This run uses the IHP SG13G2 PDK with a modified .lib file. The gates' delay, capacitance and power values were changed, so the results differ from those of the original IHP SG13G2. The other PDK files (.lef, .gds, wire RC) are unchanged.

`config.mk`:
```
export PLATFORM = ihp-sg13g2
export DESIGN_NAME = eight_way_rr_arbiter
export DESIGN_NICKNAME = d
export VERILOG_FILES = /design/src/rtl/eight_way_rr_arbiter.sv
export SDC_FILE = /design/constraint.sdc
export NUM_CORES = 1
export LEC_CHECK = 0
export BUFFER_PORTS_ARGS = -buffer_cell sg13g2_buf_2
export CAP_MARGIN = 20
export CORE_MARGIN = 22
export CORE_UTILIZATION = 59
export CTS_CLUSTER_DIAMETER = 150
export DETAILED_ROUTE_END_ITERATION = 6
export LIB_FILES = /design/modified/sg13g2_stdcell_typ_1p20V_25C.lib
export PLACE_DENSITY = 0.85
export REMOVE_ABC_BUFFERS = 1
export SLEW_MARGIN = 20
export SYNTH_ARGS = -nofsm -noshare
export SYNTH_HDL_FRONTEND = slang
export SYNTH_SLANG_ARGS = --single-unit
```
`constraint.sdc`:
```
create_clock -name clk -period 2.5 [get_ports clk]
set_input_delay 0.75 -clock clk [delete_from_list [all_inputs] [get_ports clk]]
set_output_delay 0.75 -clock clk [all_outputs]
set_load 0.02 [all_outputs]
```
`src/rtl/eight_way_rr_arbiter.sv`:
```
// Eight-requester arbiter with selectable fixed-priority / round-robin selection,
// registered one-hot grant, maximum hold time and a one-cycle gap between grants.
module eight_way_rr_arbiter #(
    parameter int unsigned MAX_HOLD = 16  // 2..255, 0 disables the hold timeout
) (
    input  logic       clk,
    input  logic       rst,
    input  logic       en,
    input  logic       mode,
    input  logic [7:0] req,
    output logic [7:0] gnt,
    output logic [2:0] gnt_idx,
    output logic       gnt_valid,
    output logic       timeout
);

    typedef enum logic [1:0] {
        IDLE  = 2'd0,
        GRANT = 2'd1,
        GAP   = 2'd2
    } state_t;

    localparam logic [7:0] HOLD_LIMIT = 8'(MAX_HOLD);
    localparam bit         HOLD_EN    = (MAX_HOLD != 0);

    state_t     state_q, state_d;
    logic [7:0] gnt_q, gnt_d;
    logic [2:0] gnt_idx_q, gnt_idx_d;
    logic       gnt_valid_q, gnt_valid_d;
    logic       timeout_q, timeout_d;
    logic [7:0] hold_cnt_q, hold_cnt_d;
    logic [2:0] last_q, last_d;

    logic [2:0] fp_idx;
    logic [7:0] rr_req;
    logic [2:0] rr_off;
    logic [2:0] rr_idx;
    logic [2:0] win_idx;
    logic [7:0] win_oh;
    logic       win_any;
    logic       arb_ok;
    logic       release_now;
    logic       expire_now;

    // Fixed priority: the last matching index in an ascending scan is the highest one.
    always_comb begin
        fp_idx = 3'd0;
        for (int i = 0; i < 8; i++) begin
            if (req[i]) begin
                fp_idx = 3'(i);
            end
        end
    end

    // rr_req[k] is the request that sits k+1 places after the last released index.
    genvar gi;
    generate
        for (gi = 0; gi < 8; gi++) begin : g_rr_rotate
            assign rr_req[gi] = req[last_q + 3'(gi + 1)];
        end
    endgenerate

    always_comb begin
        rr_off = 3'd0;
        for (int i = 7; i >= 0; i--) begin
            if (rr_req[i]) begin
                rr_off = 3'(i);
            end
        end
    end

    assign rr_idx  = last_q + rr_off + 3'd1;
    assign win_idx = mode ? rr_idx : fp_idx;
    assign win_any = |req;
    assign arb_ok  = en && win_any;

    generate
        for (gi = 0; gi < 8; gi++) begin : g_win_decode
            assign win_oh[gi] = (win_idx == 3'(gi));
        end
    endgenerate

    // A requester dropping its line or en going low wins over an expiring hold.
    assign release_now = !en || !req[gnt_idx_q];
    assign expire_now  = HOLD_EN && (hold_cnt_q == HOLD_LIMIT);

    always_comb begin
        state_d     = state_q;
        gnt_d       = gnt_q;
        gnt_idx_d   = gnt_idx_q;
        gnt_valid_d = gnt_valid_q;
        timeout_d   = 1'b0;
        hold_cnt_d  = hold_cnt_q;
        last_d      = last_q;

        case (state_q)
            IDLE, GAP: begin
                if (arb_ok) begin
                    state_d     = GRANT;
                    gnt_d       = win_oh;
                    gnt_idx_d   = win_idx;
                    gnt_valid_d = 1'b1;
                    hold_cnt_d  = 8'd1;
                end else begin
                    state_d     = IDLE;
                    gnt_d       = 8'd0;
                    gnt_idx_d   = 3'd0;
                    gnt_valid_d = 1'b0;
                    hold_cnt_d  = 8'd0;
                end
            end

            GRANT: begin
                if (release_now || expire_now) begin
                    state_d     = GAP;
                    gnt_d       = 8'd0;
                    gnt_idx_d   = 3'd0;
                    gnt_valid_d = 1'b0;
                    hold_cnt_d  = 8'd0;
                    last_d      = gnt_idx_q;
                    timeout_d   = expire_now && !release_now;
                end else if (hold_cnt_q != 8'hFF) begin
                    hold_cnt_d = hold_cnt_q + 8'd1;
                end
            end

            default: begin
                state_d     = IDLE;
                gnt_d       = 8'd0;
                gnt_idx_d   = 3'd0;
                gnt_valid_d = 1'b0;
                hold_cnt_d  = 8'd0;
            end
        endcase
    end

    always_ff @(posedge clk) begin
        if (rst) begin
            state_q     <= IDLE;
            gnt_q       <= 8'd0;
            gnt_idx_q   <= 3'd0;
            gnt_valid_q <= 1'b0;
            timeout_q   <= 1'b0;
            hold_cnt_q  <= 8'd0;
            last_q      <= 3'd7;
        end else begin
            state_q     <= state_d;
            gnt_q       <= gnt_d;
            gnt_idx_q   <= gnt_idx_d;
            gnt_valid_q <= gnt_valid_d;
            timeout_q   <= timeout_d;
            hold_cnt_q  <= hold_cnt_d;
            last_q      <= last_d;
        end
    end

    assign gnt       = gnt_q;
    assign gnt_idx   = gnt_idx_q;
    assign gnt_valid = gnt_valid_q;
    assign timeout   = timeout_q;

endmodule

```
`ihp-sg13g2_excerpts/config.mk`:
```
# Some lines of ihp-sg13g2/config.mk
# A value set with ?= is a default, which the design's own settings replace.
export DONT_USE_CELLS += \
sg13g2_lgcp_1 \
sg13g2_sighold \
sg13g2_slgcp_1 \
sg13g2_dfrbp_2
export MIN_ROUTING_LAYER    ?= Metal2
export MAX_ROUTING_LAYER    ?= Metal5
```
`ihp-sg13g2_excerpts/tech.lef`:
```
# Some lines of ihp-sg13g2/lef/sg13g2_tech.lef
LAYER Metal2
  TYPE ROUTING ;
  DIRECTION VERTICAL ;
  PITCH 0.48 ;
  WIDTH 0.20 ;
END Metal2
LAYER Metal3
  TYPE ROUTING ;
  DIRECTION HORIZONTAL ;
  PITCH 0.42 ;
  WIDTH 0.20 ;
END Metal3
LAYER Metal4
  TYPE ROUTING ;
  DIRECTION VERTICAL ;
  PITCH 0.48 ;
  WIDTH 0.20 ;
END Metal4
LAYER Metal5
  TYPE ROUTING ;
  DIRECTION HORIZONTAL ;
  PITCH 0.42 ;
  WIDTH 0.20 ;
END Metal5
# Some lines of ihp-sg13g2/lef/sg13g2_stdcell.lef
SITE CoreSite
  CLASS CORE ;
  SIZE 0.48 BY 3.78 ;
END CoreSite
```
`ihp-sg13g2_excerpts/setRC.tcl`:
```
# Some lines of ihp-sg13g2/setRC.tcl
# Resistance in kohm and capacitance in pF, per um of wire. Final timing uses extracted values instead.
set_layer_rc -layer Metal2 -resistance 2.53519E-03 -capacitance 1.69121E-04
set_layer_rc -layer Metal3 -resistance 1.54329E-03 -capacitance 1.82832E-04
set_layer_rc -layer Metal4 -resistance 6.31424E-04 -capacitance 1.66454E-04
set_layer_rc -layer Metal5 -resistance 6.84051E-04 -capacitance 8.57431E-05
set_wire_rc -signal -resistance 2.07259E-03 -capacitance 1.73072E-04
set_wire_rc -clock -resistance 2.48603E-03 -capacitance 1.44812E-04
```
`ihp-sg13g2_excerpts/modified/cells.lib`:
```
/* modified .lib: these are not the original PDK's values */
/* Excerpt of the modified library that the flow read. Cells: for some kinds of gate, the type with
   the most instances after synthesis of the first run. Some cells of the worst setup path after
   synthesis of the first run are included. Delay tables are given for some arcs of that path, cut
   to the rows and columns near its slews and loads. Where several tables fit an arc's edges, the
   slowest sets its delay; tables that set no delay on this path are left out. The other tables are
   samples, cut to their first index points. Other cells, attributes and tables are omitted. */
/* /design/modified/sg13g2_stdcell_typ_1p20V_25C.lib (modified) */
library (sg13g2_stdcell_typ_1p20V_25C) {
  delay_model : table_lookup;
  capacitive_load_unit (1,pf);
  leakage_power_unit : "1pW";
  time_unit : "1ns";
  voltage_unit : "1V";
  nom_voltage : 1.2;
  power_lut_template (POWER_7x7ds1) {
    variable_1 : input_transition_time;
    variable_2 : total_output_net_capacitance;
  }
  lu_table_template (TIMING_DELAY_7x7ds1) {
    variable_1 : input_net_transition;
    variable_2 : total_output_net_capacitance;
  }
  power_lut_template (passive_POWER_7x1ds1) {
    variable_1 : input_transition_time;
  }
  cell (sg13g2_a21o_1) {
    area : 12.7008;
    pin (X) {
      direction : "output";
      function : "((A1*A2)+B1)";
      timing () {
        related_pin : "A2";
        timing_sense : positive_unate;
        timing_type : combinational;
        when : "!B1";
        cell_fall (TIMING_DELAY_7x7ds1) {
          index_1 ("0.0186, 0.0966");
          index_2 ("0.001, 0.0234");
          values ( \
            "0.066365, 0.108922", \
            "0.0869906, 0.129982" \
          );
        }
      }
    }
    pin (A1) {
      direction : "input";
      capacitance : 0.0026904;
    }
    pin (A2) {
      direction : "input";
      capacitance : 0.00277927;
    }
    pin (B1) {
      direction : "input";
      capacitance : 0.00260531;
    }
  }
  cell (sg13g2_a21oi_1) {
    area : 9.072;
    cell_leakage_power : 179.729;
    pin (Y) {
      direction : "output";
      function : "!((A1*A2)+B1)";
    }
    pin (A1) {
      direction : "input";
      capacitance : 0.00298378;
    }
    pin (A2) {
      direction : "input";
      capacitance : 0.003019;
    }
    pin (B1) {
      direction : "input";
      capacitance : 0.00284951;
    }
  }
  cell (sg13g2_and2_1) {
    area : 9.072;
    cell_leakage_power : 203.663;
    pin (X) {
      direction : "output";
      function : "(A*B)";
    }
    pin (A) {
      direction : "input";
      capacitance : 0.00345788;
    }
    pin (B) {
      direction : "input";
      capacitance : 0.00344912;
    }
  }
  cell (sg13g2_and3_1) {
    area : 12.7008;
    pin (X) {
      direction : "output";
      function : "(A*B*C)";
      timing () {
        related_pin : "A";
        timing_sense : positive_unate;
        timing_type : combinational;
        cell_fall (TIMING_DELAY_7x7ds1) {
          index_1 ("0.0186, 0.0966");
          index_2 ("0.001, 0.0234");
          values ( \
            "0.0579179, 0.112666", \
            "0.0912444, 0.147405" \
          );
        }
      }
    }
    pin (A) {
      direction : "input";
      capacitance : 0.00344858;
    }
    pin (B) {
      direction : "input";
      capacitance : 0.0034196;
    }
    pin (C) {
      direction : "input";
      capacitance : 0.00343057;
    }
  }
  cell (sg13g2_buf_1) {
    area : 7.2576;
    cell_leakage_power : 151.134;
    pin (X) {
      direction : "output";
      function : "A";
      timing () {
        related_pin : "A";
        timing_sense : positive_unate;
        timing_type : combinational;
        cell_rise (TIMING_DELAY_7x7ds1) {
          index_1 ("0.0186, 0.0966, 0.174");
          index_2 ("0.001, 0.0234");
          values ( \
            "0.0367787, 0.0853331", \
            "0.061401, 0.110429", \
            "0.0768031, 0.126376" \
          );
        }
      }
    }
    pin (A) {
      direction : "input";
      capacitance : 0.00314611;
    }
  }
  cell (sg13g2_dfrbpq_1) {
    area : 48.9888;
    cell_leakage_power : 796.405;
    pin (Q) {
      direction : "output";
      function : "IQ";
      timing () {
        related_pin : "CLK";
        timing_sense : non_unate;
        timing_type : rising_edge;
        cell_rise (TIMING_DELAY_7x7ds1) {
          index_1 ("0.0186, 0.0966");
          index_2 ("0.001, 0.0234, 0.039");
          values ( \
            "0.103166, 0.146227, 0.174816", \
            "0.127963, 0.171403, 0.200068" \
          );
        }
      }
    }
    pin (CLK) {
      direction : "input";
      capacitance : 0.00340671;
      internal_power () {
        rise_power (passive_POWER_7x1ds1) {
          index_1 ("0.0186, 0.0966, 0.174");
          values ( \
            "0.0148027, 0.0142851, 0.0143204" \
          );
        }
      }
    }
    pin (D) {
      direction : "input";
      capacitance : 0.00174613;
    }
    pin (RESET_B) {
      direction : "input";
      capacitance : 0.00625659;
    }
    ff (IQ,IQN) {
      clear : "RESET_B'";
      clocked_on : "CLK";
      next_state : "D";
    }
  }
  cell (sg13g2_inv_1) {
    area : 5.4432;
    cell_leakage_power : 95.7649;
    pin (Y) {
      direction : "output";
      function : "!(A)";
      timing () {
        related_pin : "A";
        timing_sense : negative_unate;
        timing_type : combinational;
        cell_rise (TIMING_DELAY_7x7ds1) {
          index_1 ("0.0186, 0.0966");
          index_2 ("0.001, 0.0234, 0.039");
          values ( \
            "0.0213873, 0.0882928, 0.133262", \
            "0.0414267, 0.132474, 0.179236" \
          );
        }
      }
    }
    pin (A) {
      direction : "input";
      capacitance : 0.00283878;
    }
  }
  cell (sg13g2_mux2_1) {
    area : 18.144;
    pin (X) {
      direction : "output";
      function : "(!S*A0)+(S*A1)";
      timing () {
        related_pin : "A0";
        timing_sense : positive_unate;
        timing_type : combinational;
        cell_fall (TIMING_DELAY_7x7ds1) {
          index_1 ("0.0186, 0.0966");
          index_2 ("0.001, 0.0234");
          values ( \
            "0.0942698, 0.166468", \
            "0.12492, 0.198175" \
          );
        }
      }
    }
    pin (A0) {
      direction : "input";
      capacitance : 0.00372594;
    }
    pin (A1) {
      direction : "input";
      capacitance : 0.00386538;
    }
    pin (S) {
      direction : "input";
      capacitance : 0.00676742;
    }
  }
  cell (sg13g2_mux4_1) {
    area : 38.1024;
    cell_leakage_power : 590.518;
    pin (X) {
      direction : "output";
      function : "(A0*(!S0*!S1))+(A1*(S0*!S1))+(A2*(!S0*S1))+(A3*(S0*S1))";
      internal_power () {
        related_pin : "S1";
        rise_power (POWER_7x7ds1) {
          index_1 ("0.0186, 0.0966");
          index_2 ("0.001, 0.0234");
          values ( \
            "0.00713901, 0.00742624", \
            "0.00742068, 0.00776858" \
          );
        }
      }
    }
    pin (A0) {
      direction : "input";
      capacitance : 0.00372842;
    }
    pin (A1) {
      direction : "input";
      capacitance : 0.00369805;
    }
    pin (A2) {
      direction : "input";
      capacitance : 0.00372661;
    }
    pin (A3) {
      direction : "input";
      capacitance : 0.00380937;
    }
    pin (S0) {
      direction : "input";
      capacitance : 0.0110534;
    }
    pin (S1) {
      direction : "input";
      capacitance : 0.00672419;
    }
  }
  cell (sg13g2_nand2_1) {
    area : 7.2576;
    cell_leakage_power : 105.619;
    pin (Y) {
      direction : "output";
      function : "!(A*B)";
      timing () {
        related_pin : "A";
        timing_sense : negative_unate;
        timing_type : combinational;
        cell_rise (TIMING_DELAY_7x7ds1) {
          index_1 ("0.0186, 0.0966, 0.174");
          index_2 ("0.001, 0.0234, 0.039");
          values ( \
            "0.0186288, 0.0712254, 0.106679", \
            "0.0358386, 0.106201, 0.142919", \
            "0.044427, 0.133913, 0.175016" \
          );
        }
      }
    }
    pin (A) {
      direction : "input";
      capacitance : 0.00314566;
    }
    pin (B) {
      direction : "input";
      capacitance : 0.00324615;
    }
  }
  cell (sg13g2_nor2_1) {
    area : 7.2576;
    cell_leakage_power : 80.4358;
    pin (Y) {
      direction : "output";
      function : "!(A+B)";
      internal_power () {
        related_pin : "B";
        rise_power (POWER_7x7ds1) {
          index_1 ("0.0186, 0.0966");
          index_2 ("0.001, 0.0234, 0.039");
          values ( \
            "0.00231879, 0.0027525, 0.0027551", \
            "0.0022322, 0.00248956, 0.00252643" \
          );
        }
      }
    }
    pin (A) {
      direction : "input";
      capacitance : 0.00440899;
    }
    pin (B) {
      direction : "input";
      capacitance : 0.00423264;
    }
  }
  cell (sg13g2_nor3_2) {
    area : 16.3296;
    pin (Y) {
      direction : "output";
      function : "!(A+B+C)";
      timing () {
        related_pin : "C";
        timing_sense : negative_unate;
        timing_type : combinational;
        cell_rise (TIMING_DELAY_7x7ds1) {
          index_1 ("0.0186, 0.0966, 0.174");
          index_2 ("0.001, 0.0468");
          values ( \
            "0.0472239, 0.258597", \
            "0.0709179, 0.288496", \
            "0.0854669, 0.319717" \
          );
        }
      }
    }
    pin (A) {
      direction : "input";
      capacitance : 0.00835155;
    }
    pin (B) {
      direction : "input";
      capacitance : 0.00834011;
    }
    pin (C) {
      direction : "input";
      capacitance : 0.00807918;
    }
  }
  cell (sg13g2_o21ai_1) {
    area : 9.072;
    cell_leakage_power : 143.103;
    pin (Y) {
      direction : "output";
      function : "!((A1+A2)*B1)";
      timing () {
        related_pin : "A1";
        timing_sense : negative_unate;
        timing_type : combinational;
        cell_rise (TIMING_DELAY_7x7ds1) {
          index_1 ("0.0186, 0.0966");
          index_2 ("0.001, 0.0234");
          values ( \
            "0.0394365, 0.13194", \
            "0.0562555, 0.151059" \
          );
        }
      }
    }
    pin (A1) {
      direction : "input";
      capacitance : 0.00455159;
    }
    pin (A2) {
      direction : "input";
      capacitance : 0.00450981;
    }
    pin (B1) {
      direction : "input";
      capacitance : 0.004333;
    }
  }
  cell (sg13g2_or2_1) {
    area : 9.072;
    cell_leakage_power : 179.236;
    pin (X) {
      direction : "output";
      function : "(A+B)";
      timing () {
        related_pin : "A";
        timing_sense : positive_unate;
        timing_type : combinational;
        cell_rise (TIMING_DELAY_7x7ds1) {
          index_1 ("0.0186, 0.0966, 0.174");
          index_2 ("0.001, 0.0234, 0.039");
          values ( \
            "0.0518574, 0.112554, 0.152512", \
            "0.086048, 0.147226, 0.187233", \
            "0.108097, 0.170075, 0.210044" \
          );
        }
      }
    }
    pin (A) {
      direction : "input";
      capacitance : 0.00357969;
    }
    pin (B) {
      direction : "input";
      capacitance : 0.00333082;
    }
  }
  cell (sg13g2_tiehi) {
    area : 7.2576;
    cell_leakage_power : 109.745;
    pin (L_HI) {
      direction : "output";
      function : "1";
    }
  }
  cell (sg13g2_xnor2_1) {
    area : 14.5152;
    cell_leakage_power : 352.528;
    pin (Y) {
      direction : "output";
      function : "!(A^B)";
      timing () {
        related_pin : "A";
        timing_sense : non_unate;
        timing_type : combinational;
        cell_rise (TIMING_DELAY_7x7ds1) {
          index_1 ("0.0186, 0.0966");
          index_2 ("0.001, 0.0234");
          values ( \
            "0.055484, 0.190143", \
            "0.0835766, 0.222955" \
          );
        }
      }
    }
    pin (A) {
      direction : "input";
      capacitance : 0.0069148;
    }
    pin (B) {
      direction : "input";
      capacitance : 0.00625862;
    }
  }
}
```
(results with the modified .lib)
======== Yosys cells after proc, flatten, opt, wreduce, memory -nomap -nowiden ========
Index checks and enable logic that the tools add are counted.
word-level totals
  word-level logic and storage cells ...... 104
  output and inout bits ................... 13
  input bits .............................. 12
  register bits after elaboration ......... 26
cells by class
  multiplexer cells ....................... 50
  magnitude comparators ................... 9
  reductions and logical operators ........ 13
  bitwise logic cells ..................... 2
  add/subtract/negate cells ............... 10
  eq/ne operators ......................... 13
operators by type and width
  kind                                                                           number
  3-bit 2-to-1 mux                                                               16
  3-bit by 4-bit less-than comparator with 1-bit output (second input constant)  9
  8-bit 2-to-1 mux                                                               4
  8-bit one-hot mux with 2 select lines                                          2
  1-bit binary-select mux with 3-bit select                                      9
  1-bit 2-to-1 mux                                                               14
  3-bit adder (second input constant)                                            4
  3-bit equality test (second input constant)                                    4
  8-bit by 1-bit adder with 8-bit output (second input constant)                 1
  8-bit by 5-bit equality test with 1-bit output (second input constant)         1
  8-bit != test (second input constant)                                          1
  8-bit OR reduction                                                             1
  3-bit by 1-bit adder with 3-bit output (second input constant)                 2
  3-bit by 2-bit adder with 3-bit output (second input constant)                 2
  3-bit by 2-bit equality test with 1-bit output (second input constant)         2
  3-bit one-hot mux with 2 select lines                                          1
  2-bit 2-to-1 mux                                                               2
  2-bit one-hot mux with 2 select lines                                          1
  3-bit adder                                                                    1
  3-bit by 1-bit equality test with 1-bit output (second input constant)         1
  1-bit logical NOT                                                              3
  3-bit logical NOT                                                              1
  3-bit != test (second input constant)                                          1
  3-bit OR reduction                                                             1
  other kinds (10)                                                               13

======== Longest topological paths before layout ========
Gate-level depths: netlist of the first run.
  depth in word-level cells ............... 16
  gate-level depth with buffers ........... 11
  mapped depth without buffers ............ 9

======== Least setup slack after synthesis of the first run ========
Ideal clock, no wire load.
  path kind ............................... input-to-reg
  from .................................... in req[6]
  to ...................................... reg gnt_q[2] (netlist: gnt[2])
  setup time .............................. 0.077 ns
  slack ................................... 0.487 ns
  stages on the path ...................... 9
  data required time ...................... 2.423 ns
  path buffers ............................ 0
  data arrival time ....................... 1.936 ns
  cells stage by stage .................... mux4_1 > nor2_2 > mux2_1 > nor3_2 > mux2_2 > and3_1 > nor3_2 > nor3_2 > a21o_1
between the ends
  longest elaborated chain between the ends .. 16
  elaborated cells between the ends (all ways) .. 40
  classes of those cells .................. add/sub (2); eq/ne (2); mux (31); reduce/logical (5)
RTL lines
  item                                            RTL line  source
  from (decl)                                     10        input logic [7:0] req,
  1-bit binary-select mux with 3-bit select       59        assign rr_req[gi] = req[last_q + 3'(gi + 1)];
  1-bit 2-to-1 mux (implied by the code)          59
  3-bit 2-to-1 mux (8 in a row)                   66        if (rr_req[i]) begin
  3-bit adder                                     72        assign rr_idx = last_q + rr_off + 3'd1;
  3-bit by 1-bit adder with 3-bit output          72
  3-bit 2-to-1 mux                                73        assign win_idx = mode ? rr_idx : fp_idx;
  3-bit by 2-bit equality test with 1-bit output  79        assign win_oh[gi] = (win_idx == 3'(gi));
  8-bit 2-to-1 mux                                98        if (arb_ok) begin
  8-bit one-hot mux with 2 select lines           96        case (state_q)
  to (signal assigned)                            148       gnt_q <= gnt_d;
  to (decl)                                       27        logic [7:0] gnt_q, gnt_d;
Parallel ways exist; a longest one is shown, timed or not. The select of a mux whose other input is x is not followed.
A chain may end at the register's enable or synchronous reset.

======== Worst setup path in the final report of the first run ========
  from .................................... in req[7]
  to ...................................... reg gnt_q[3] (netlist: gnt[3])
Same word-level chain as after synthesis.

======== Use of the excerpt's cells after synthesis of the first run ========
cells by type
  cell type                      number  area of all instances (µm²)
  dfrbpq_1                       25      1224.7
  nor2_1                         23      166.9
  nand2_1                        20      145.2
  o21ai_1                        17      154.2
  mux4_1                         12      457.2
  inv_1                          12      65.3
  mux2_1                         11      199.6
  a21oi_1                        11      99.8
  and2_1                         9       81.6
  a21o_1                         8       101.6
  xnor2_1                        5       72.6
  nor3_2                         4       65.3
  or2_1                          4       36.3
  buf_1                          3       21.8
  and3_1                         2       25.4
  tiehi                          1       7.3
  types not in the excerpt (22)  51      622.3
  all cells                      218     3547.1

======== Slew, load and delay along the worst setup path after synthesis of the first run ========
Ideal clock, no wire load.
launch
  path kind ............................... input-to-reg
  arrival at the input port ............... 0.7500 ns
arc by arc
  cell type  pins   edge in and out  input slew (ns)  fanout  load (pF)  cell delay (ns)  arrival at the output (ns)
  mux4_1     A2->X  rise->rise       0.0000           5       0.0250     0.2131           0.9631
  nor2_2     A->Y   rise->fall       0.1155           3       0.0105     0.0734           1.0364
  mux2_1     A0->X  fall->fall       0.0468           2       0.0108     0.1370           1.1734
  nor3_2     C->Y   fall->rise       0.0557           3       0.0145     0.1217           1.2952
  mux2_2     S->X   rise->fall       0.1325           3       0.0127     0.2166           1.5118
  and3_1     A->X   fall->fall       0.0500           1       0.0078     0.0882           1.6000
  nor3_2     C->Y   fall->rise       0.0352           4       0.0260     0.1681           1.7682
  nor3_2     A->Y   rise->fall       0.2001           2       0.0055     0.0896           1.8577
  a21o_1     A2->X  fall->fall       0.0580           1       0.0018     0.0782           1.9360
at the end point
  data arrival time ....................... 1.9360 ns
  data required time ...................... 2.4232 ns
  slack ................................... 0.4873 ns

(results with the modified .lib)
==> impl_metrics.json, run 1 <==
{
  "status": "finished, final reports clean",
  "cp.required_ps": 2570,
  "synth_cells": 218,
  "vias": 1683,
  "row_count": 20,
  "port_buffers": 24,
  "worstHoldStart": "gnt[5]",
  "n_antenna_cell": 0,
  "holdPathStages": 2,
  "design.core.area_mm2": 0.005842,
  "drc": 0,
  "clk_root_buffer_cell": "buf_4",
  "pre_cts_ws_ps": 213.5,
  "worstPathArrival_ps": 2230,
  "cp_max_fo": 7,
  "grt_pass1_wl_um": 9770,
  "finalMaxSlewViolations": 0,
  "wl_um": 6168,
  "fp.dieH_um": 121.5,
  "drive_above_1_share": 0.1607,
  "fin_crit_ps": 2152,
  "synth_top_cell_area_share": 0.3453,
  "finalCritPeriodShare": 0.8607,
  "yosysUniqueCellTypes": 38,
  "yosys.area.top_type": "dfrbpq_1",
  "synth-main-ff-cell": "dfrbpq_1",
  "netlist_top_cells_area": "dfrbpq_1, mux4_1, mux2_1",
  "synth.cell_area_mm2": 0.003547,
  "rsz0062_at_grt": "false",
  "fin_setup_tns_ps": 0,
  "drv_fanout": 0,
  "startpoint_type": "input port",
  "min_to": "gnt[5]",
  "regToRegSetupSlack_ps": 600,
  "fmax_mhz": 464.8,
  "rr_endpoint": "gnt[3]",
  "yosysWarnings": 1,
  "ant_nets": 0,
  "power.leakage_nw": 230.8,
  "vdd.ir_drop.worst_uv": 3760,
  "critical_path_class": "input port to flop",
  "initial_utilization": 0.6071,
  "power_density_mw_per_mm2": 323.0,
  "hp-class": "flop to flop",
  "grt_pass1_vias": 1703,
  "clk_pin_slew_ps": 40,
  "cts_num_sinks": 25,
  "grt_overflow": 0,
  "rr_worst_depth": 10,
  "ys_seq_elements": 25,
  "cap_violations": 0,
  "cts_tree": "done",
  "antenna_found_initial": 0,
  "tightest_slew_ps": 366.5,
  "dr.pass1.iters": 4,
  "grt_max_degree": 9,
  "avgViaCountPerCell": 6.011,
  "wl_metal4_um": 120,
  "die_w_um": 121.5,
  "clk_latency_ps": 150,
  "worst_slack_ps": 348.3,
  "cts_hold_buffers": 0,
  "wl_per_cell_um": 22.03,
  "dp_hpwl_um": 4971,
  "post_cts_resized": 0,
  "layout_commonest_cell": "buf_2",
  "final_hold_viol_count": 0,
  "relSlewSlack": 0.8538,
  "r2r_start": "last_q[0]",
  "cts_max_level": 2,
  "syn_to_final_growth_pct": 12.89,
  "wl_metal3_um": 2584,
  "finalClockSkew_ps": 3.493,
  "endpoint_kind": "flop",
  "layout.nets": 291,
  "avgSynthCellArea_um2": 16.27,
  "cts_buffer_depth": 2,
  "well_tap_count": 0,
  "ios": 25,
  "die_area_mm2": 0.01477,
  "final_cell_mix": "buf_2, dfrbpq_1, tiehi",
  "globalplace.congestion": 0.4910,
  "wl_metal2_um": 3463,
  "fillers": 283,
  "grtUsageTotal": 0.05852,
  "setup_viol": 0,
  "cts_buffers": 5,
  "cts_setup_buffers": 0,
  "drtIter0Drc": 90,
  "ys_seq_area_frac": 0.3453
}
## synth_stat cells (2+ instances only)
library cell and n:
nand2_1 20, buf_8 2, nor2_1 23, a21oi_1 11, xnor2_1 5, and3_1 2, a21o_1 8, inv_1 12
nor3_2 4, o21ai_1 17, mux2_1 11, nand3_1 8, dfrbpq_1 25, a221oi_1 3, nor2_2 2, nor3_1 5
nand2b_1 6, and2_1 9, mux2_2 2, or2_1 4, nor4_1 9, buf_1 3, mux4_1 12
## routing by layer
metal   up-vias  GRT usage  share of wire
Metal3       21    0.08815           0.42
Metal5        -          0              0
Metal2      752     0.1548           0.56
Metal1      910          -              -
Metal4        0          0          0.019
## where the power goes
part	switching, mW	internal (mW)
clock	0.104	0.133
combinational	0.166	0.128
sequential	0.0163	0.746
## cell families after synthesis
family	synth area share
buf+inv	0.06240
mux	0.1964
xor+xnor	0.02455
other cells	0.002046
compound gates	0.1197
flops	0.3453
simple gates	0.2496
## state kept, by name (all words and copies together), names as in the netlist
signal and flops:
gnt 8, hold_cnt_q 8, gnt_idx 3, last_q 3
state_q 2, timeout 1
## layout make-up
cell class / instances / area [um2] / area share
multi-input cells: 170 / 2094 / 0.5229
flip-flops and latches: 25 / 1225 / 0.3058
repair buffers: 38 / 321.1 / 0.08020
tie cells: 25 / 181.4 / 0.04531
clock buffers: 8 / 99.79 / 0.02492
inverters: 14 / 83.46 / 0.02084
## stage by stage
step	hold slack (ps)	area, um2	total power [mW]	util	instances
2_1_floorplan	206.1	3583	0.9877	-	234
3_3_place_gp	186.3	3905	1.056	0.6683	272
3_5_place_dp	187.4	3905	1.062	0.6683	272
4_1_cts	195.9	4004	1.295	0.6854	280
5_1_grt	208.3	4004	1.335	0.6854	280
6_report	193.0	4004	1.294	0.6854	280
## worst max-delay path by stage
stage            from      to  slack (ps)
2_1_floorplan  req[6]  gnt[2]         490
3_3_place_gp   req[7]  gnt[6]         260
3_5_place_dp   req[7]  gnt[3]         210
4_1_cts        req[7]  gnt[3]         360
5_1_grt        req[7]  gnt[1]         260
6_report       req[7]  gnt[3]         350
## worst max-delay path, cell delays in order
cell	delay, ps
buf_2	50
buf_1	130
mux4_1	230
nor2_2	70
mux2_1	150
nor3_2	150
mux2_2	240
and3_1	90
nor3_2	190
nor3_2	100
a21o_1	80
Note: power is estimated with default switching activity, not from simulation.
==> run 2, diff against run 1 <==
--- a/config.mk
+++ b/config.mk
@@ -5,6 +5,7 @@
 export SDC_FILE = /design/constraint.sdc
 export NUM_CORES = 1
 export LEC_CHECK = 0
+export ABC_AREA = 1
 export BUFFER_PORTS_ARGS = -buffer_cell sg13g2_buf_2
 export CAP_MARGIN = 20
 export CORE_MARGIN = 22
(results with the modified .lib)
==> run 2 against run 1 <==
  * First-iteration DRC count is 10% lower
  * Fmax is 13% higher
  * Non-clock buffer count is 6 lower
  * Clock-buffer cell count stayed put
  * Largest power group unchanged
  * Clock skew is 0.75 ps higher
  * Via count is 17% higher
  * Combinational power is 5% lower
  * Routed wire length is 10% higher
  * Register-to-register slack better by 350 ps
  * Critical path depth stayed put
  * Worst setup slack better by 250 ps
==> impl_metrics.json, run 2 <==
{
  "status": "finished, final reports clean",
  "synth_top_cell_area_share": 0.3460,
  "dr.pass1.iters": 4,
  "antenna_found_initial": 0,
  "wl_metal2_um": 3390,
  "worstPathCellList": "buf_2, inv_1, o21ai_1, a21oi_1, a221oi_1, nand4_1, nor2_1, inv_1, a21oi_1, nand2_1, inv_1",
  "synth-main-ff-cell": "dfrbpq_1",
  "vias": 1976,
  "cts_buffers": 5,
  "post_cts_resized": 0,
  "startpoint_type": "input port",
  "cts_hold_buffers": 0,
  "worstPathArrival_ps": 1970,
  "globalplace.congestion": 0.4840,
  "netlist_top_cells_area": "dfrbpq_1, nand2_1, o21ai_1",
  "relSlewSlack": 0.8888,
  "grt_pass1_vias": 2032,
  "fmax_mhz": 527.2,
  "ys_seq_area_frac": 0.3460,
  "power.internal_uw": 971.2,
  "setup_viol": 0,
  "tightest_slew_ps": 278.8,
  "initial_utilization": 0.6059,
  "critical_path_class": "input port to flop",
  "dp_hpwl_um": 5664,
  "drtIter0Drc": 81,
  "cpPeakStageDelay_ps": 290,
  "cp.required_ps": 2570,
  "synth_cells": 297,
  "clk_pin_slew_ps": 40,
  "cts_setup_buffers": 0,
  "cp_common_cell": "inv_1",
  "fp.dieH_um": 121.5,
  "cap_violations": 0,
  "drive_above_1_share": 0.1573,
  "synthTopCellsByCount": "nand2_1, o21ai_1, inv_1, a21oi_1, dfrbpq_1",
  "synthMostInstantiatedCell": "nand2_1",
  "vdd.ir_drop.worst_uv": 2413,
  "drv_fanout": 0,
  "finalCritPeriodShare": 0.7587,
  "die_w_um": 121.5,
  "rsz0062_at_grt": "false",
  "syn_to_final_growth_pct": 12.25,
  "drc": 0,
  "fin_setup_tns_ps": 0,
  "power_frac_clock": 0.183,
  "endpoint_kind": "flop",
  "ant_nets": 0,
  "power_density_mw_per_mm2": 319.0,
  "cts_buffer_depth": 2,
  "final_hold_viol_count": 0,
  "path_delay_family": "simple AND/OR/NAND/NOR gates",
  "synth.cell_area_mm2": 0.003540,
  "grt_overflow": 0,
  "worst_path_max_delay_cell": "nor2_1",
  "power_frac_comb": 0.220,
  "layout_commonest_cell": "nand2_1",
  "p_switching_uw": 296.2,
  "cp_max_fo": 8,
  "finalClockSkew_ps": 4.247,
  "yosys.area.top_type": "dfrbpq_1",
  "stdcell_count": 356,
  "avgViaCountPerCell": 5.551,
  "wl_per_cell_um": 19.08,
  "power.leakage_nw": 222.8,
  "design.core.area_mm2": 0.005842,
  "wl_um": 6792,
  "yosysUniqueCellTypes": 29,
  "n_antenna_cell": 0,
  "yosysWarnings": 1,
  "layout.nets": 367,
  "cts_num_sinks": 25,
  "crit_buf_inv": 4,
  "wl_metal3_um": 3210,
  "avgSynthCellArea_um2": 11.92,
  "cts_max_level": 2,
  "ios": 25,
  "switching_share": 0.2337,
  "fin_crit_ps": 1897,
  "grt_pass1_wl_um": 11430,
  "row_count": 20,
  "hp-class": "flop to flop",
  "die_area_mm2": 0.01475,
  "port_buffers": 24,
  "wl_metal4_um": 191,
  "placedCellCount": 348,
  "finalMaxSlewViolations": 0,
  "seqPwrFrac": 0.597,
  "clk_root_buffer_cell": "buf_4",
  "grtUsageTotal": 0.06860,
  "ys_seq_elements": 25,
  "clk_latency_ps": 150,
  "well_tap_count": 0,
  "cts_tree": "done",
  "grt_max_degree": 9,
  "final_cell_mix": "nand2_1, o21ai_1, inv_1"
}
[run 2: path summary, 6_finish.rpt]
path | startpoint | end | slack (ps) | cells after the start
worst max-delay path | req[3] | hold_cnt_q[3] | 600 | 11
worst min-delay path | gnt[3] | gnt[3] | 200 | 2
worst min register to register | gnt[3] | gnt[3] | 200 | 2
worst max register to register | last_q[0] | gnt[6] | 950 | 18
[run 2: kinds of logic (layout without fill, tap and decap cells)]
| logic type | Yosys count | count (layout) | synth area share |
|---|---|---|---|
| AND/OR/NAND/NOR | 128 | 128 | 0.2911 |
| AO/OA/AOI/OAI | 85 | 85 | 0.2291 |
| buffers and inverters | 55 | 90 | 0.1194 |
| flip-flops | 25 | 25 | 0.3460 |
| XOR/XNOR | 3 | 3 | 0.01230 |
| other | 1 | 25 | 0.002050 |
[run 2: worst reg2reg max path, stage delays in order (launching register included)]
cell and delay (ps):
dfrbpq_1 210, buf_1 150, buf_1 130, nand2_1 110
a21oi_1 90, o21ai_1 40, nand2_1 50, inv_1 40
o21ai_1 50, nand2_2 60, a21oi_2 40, nand2_2 60
nand2_2 40, inv_2 30, o21ai_1 50, nand2_2 60
a21oi_2 60, nand3_1 120, o21ai_1 80
[run 2: per-stage QoR]
step / area, um2 / hold WS [ps] / utilization / power [mW] / worst slack, ps
after global placement: 3874 / 190.5 / 0.6630 / 1.033 / 478.7
after detailed placement: 3874 / 191.2 / 0.6630 / 1.037 / 445.5
after global routing: 3974 / 206.4 / 0.6801 / 1.323 / 490.8
after CTS: 3974 / 199.8 / 0.6801 / 1.270 / 608.0
after floorplan: 3598 / 191.5 / - / 0.9686 / 595.6
final: 3974 / 197.4 / 0.6801 / 1.268 / 603.2
[run 2: area by class of cell]
type	count	area [um2]
tie	25	181.4
timing repair buffer	32	275.8
clock buffer	8	99.79
sequential	25	1225
inverter	50	306.6
multi-input combinational	216	1885
fill	335	1869
[run 2: power groups by stage]
stage	Clock, mW	Combinational, mW	Sequential [mW]
after floorplan	0	0.196	0.773
after global placement	0	0.268	0.764
after detailed placement	0	0.273	0.765
after CTS	0.239	0.274	0.757
after global routing	0.254	0.312	0.757
final	0.233	0.278	0.757
[run 2: per-layer routing]
| metal | GRT usage | share of wire |
|---|---|---|
| Metal3 | 0.1134 | 0.47 |
| Metal4 | 0 | 0.028 |
| Metal5 | 0 | 0 |
| Metal2 | 0.1678 | 0.50 |
==> run 3, diff against run 2 <==
--- a/config.mk
+++ b/config.mk
@@ -9,11 +9,11 @@
 export BUFFER_PORTS_ARGS = -buffer_cell sg13g2_buf_2
 export CAP_MARGIN = 20
 export CORE_MARGIN = 22
-export CORE_UTILIZATION = 59
+export CORE_UTILIZATION = 54
 export CTS_CLUSTER_DIAMETER = 150
 export DETAILED_ROUTE_END_ITERATION = 6
 export LIB_FILES = /design/modified/sg13g2_stdcell_typ_1p20V_25C.lib
-export PLACE_DENSITY = 0.85
+export PLACE_DENSITY = 0.82
 export REMOVE_ABC_BUFFERS = 1
 export SLEW_MARGIN = 20
 export SYNTH_ARGS = -nofsm -noshare
==> constraint.sdc (replaced) <==
create_clock -name clk -period 1.7 [get_ports clk]
set_input_delay 0.51 -clock clk [delete_from_list [all_inputs] [get_ports clk]]
set_output_delay 0.51 -clock clk [all_outputs]
set_load 0.02 [all_outputs]
(results with the modified .lib)
==> run 3 against run 2 <==
  * Clock power up 47%
  * Flip-flop and latch count unchanged
  * Sequential power up 47%
  * Clock-buffer cell count unchanged
  * Worst hold slack better by 1.4 ps
  * Core utilization down 4.7 points
  * Cell count up 2.5%
  * Die area up 5.9%
  * Clock skew down 1.0 ps
  * Worst setup slack worse by 450 ps
  * Global-route usage down 0.62 points
  * Critical endpoint is now gnt[6]
  * Largest power group unchanged
  * Highest routed layer unchanged
==> impl_metrics.json, run 3 (synthesis gave the netlist of run 2 again) <==
{
  "endpoint_kind": "flop",
  "ios": 25,
  "cp_max_fo": 4,
  "final_hold_viol_count": 0,
  "fmax_mhz": 645.3,
  "clk_latency_ps": 150,
  "die_area_mm2": 0.01562,
  "finalMaxSlewViolations": 0,
  "critical_path_class": "input port to flop",
  "clk_pin_slew_ps": 40,
  "avgViaCountPerCell": 5.523,
  "globalplace.congestion": 0.4931,
  "cts_buffers": 5,
  "initial_utilization": 0.5530,
  "dr.pass1.iters": 4,
  "die_w_um": 125.0,
  "finalCritPeriodShare": 0.9116,
  "vdd.ir_drop.worst_uv": 5962,
  "power.leakage_nw": 283.7,
  "worstPathArrival_ps": 1610,
  "vias": 2016,
  "p_total_mw": 1.884,
  "dp_hpwl_um": 5380,
  "cts_tree": "done",
  "grt_overflow": 0,
  "final_cell_mix": "nand2_1, o21ai_1, inv_1",
  "drtIter0Drc": 123,
  "grtUsageTotal": 0.06244,
  "drc": 0,
  "grt_pass1_wl_um": 11330,
  "dpl-instance-area_mm2": 0.003919,
  "cts_max_level": 2,
  "layout.nets": 376,
  "startpoint_type": "input port",
  "grt_max_degree": 9,
  "power_density_mw_per_mm2": 464.9,
  "design.core.area_mm2": 0.006401,
  "fin_util": 0.6332,
  "wl_um": 6524,
  "grt_pass1_vias": 1943,
  "cp.required_ps": 1760,
  "drive_above_1_share": 0.1671,
  "setup_viol": 0,
  "cts_num_sinks": 25,
  "fin_setup_tns_ps": 0,
  "well_tap_count": 0,
  "ant_nets": 0,
  "n_antenna_cell": 0,
  "cts_buffer_depth": 2,
  "antenna_found_initial": 0,
  "regArea_mm2": 0.001225,
  "row_count": 21,
  "fin_worst_hold_slack_ps": 198.7,
  "fp.dieH_um": 125.0,
  "rsz0062_at_grt": "false",
  "multi_input_area_mm2": 0.001896,
  "drv_fanout": 0,
  "hp-class": "flop to flop",
  "layout_commonest_cell": "nand2_1",
  "finalClockSkew_ps": 3.238,
  "status": "finished, final reports clean",
  "relSlewSlack": 0.9040,
  "wl_per_cell_um": 17.87,
  "final_cell_area_mm2": 0.004053,
  "clk_root_buffer_cell": "buf_4",
  "port_buffers": 24,
  "tightest_slew_ps": 240.7,
  "syn_to_final_growth_pct": 14.51,
  "fin_crit_ps": 1550,
  "cap_violations": 0,
  "cts_hold_buffers": 0,
  "fillers": 366
}
==> run 3: cell types whose count changed in the layout (fill, tap and decap cells not counted) <==
cell / before / now
nand2_2: 8 / 11
inv_2: 6 / 7
buf_2: 27 / 28
inv_1: 41 / 40
buf_1: 8 / 16
nand2_1: 78 / 75
==> run 3: final timing paths <==
path / startpoint / endpoint / slack (ps) / cells past startpoint
max: req[5] / gnt[6] / 150 / 18
min: gnt[4] / gnt[4] / 200 / 2
max reg2reg: last_q[0] / gnt[6] / 180 / 18
min reg2reg: gnt[4] / gnt[4] / 200 / 2
==> run 3: worst max-delay path, cell delays in order <==
cell and delay (ps):
buf_2 60, inv_1 60, nand2_1 50, nand2_1 40, inv_1 40, o21ai_1 80
inv_2 50, o21ai_1 100, nand2_2 70, a21oi_2 50, nand2_2 40, nand2_2 30
inv_2 30, o21ai_1 60, nand2_2 70, a21oi_2 80, nand3_1 110, o21ai_1 80
==> run 3: per-stage QoR <==
step	std cells	setup WS (ps)
2_1_floorplan	316	35.63
4_1_cts	362	167.2
5_1_grt	365	10.09
3_5_place_dp	354	25.63
3_3_place_gp	354	52.18
6_report	365	150.3
==> run 3: final cells by class <==
cell class,count,share of cell area
flip-flops and latches,25,0.3021
tie cells,25,0.04476
multi-input cells,216,0.4678
clock buffers,8,0.02462
repair buffers,41,0.08460
inverters,50,0.07610
==> run 3: where the power goes <==
group / internal [mW] / switching [mW] / total (mW)
clock network: 0.196 / 0.147 / 0.343
registers: 1.09 / 0.0185 / 1.11
logic: 0.149 / 0.278 / 0.428
==> run 3: routing by layer <==
layer,routed length [um],part of all wire,track usage,up-vias
Metal5,0,0,0,-
Metal3,2627,0.40,0.08663,54
Metal1,-,-,-,1084
Metal2,3582,0.55,0.1733,878
Metal4,315,0.048,0.001212,0
==> run 3: timing repair <==
action                                  CTS  global route
endpoints found under the setup margin    0             6
setup buffers                             0             3
gates resized for setup                   0             4
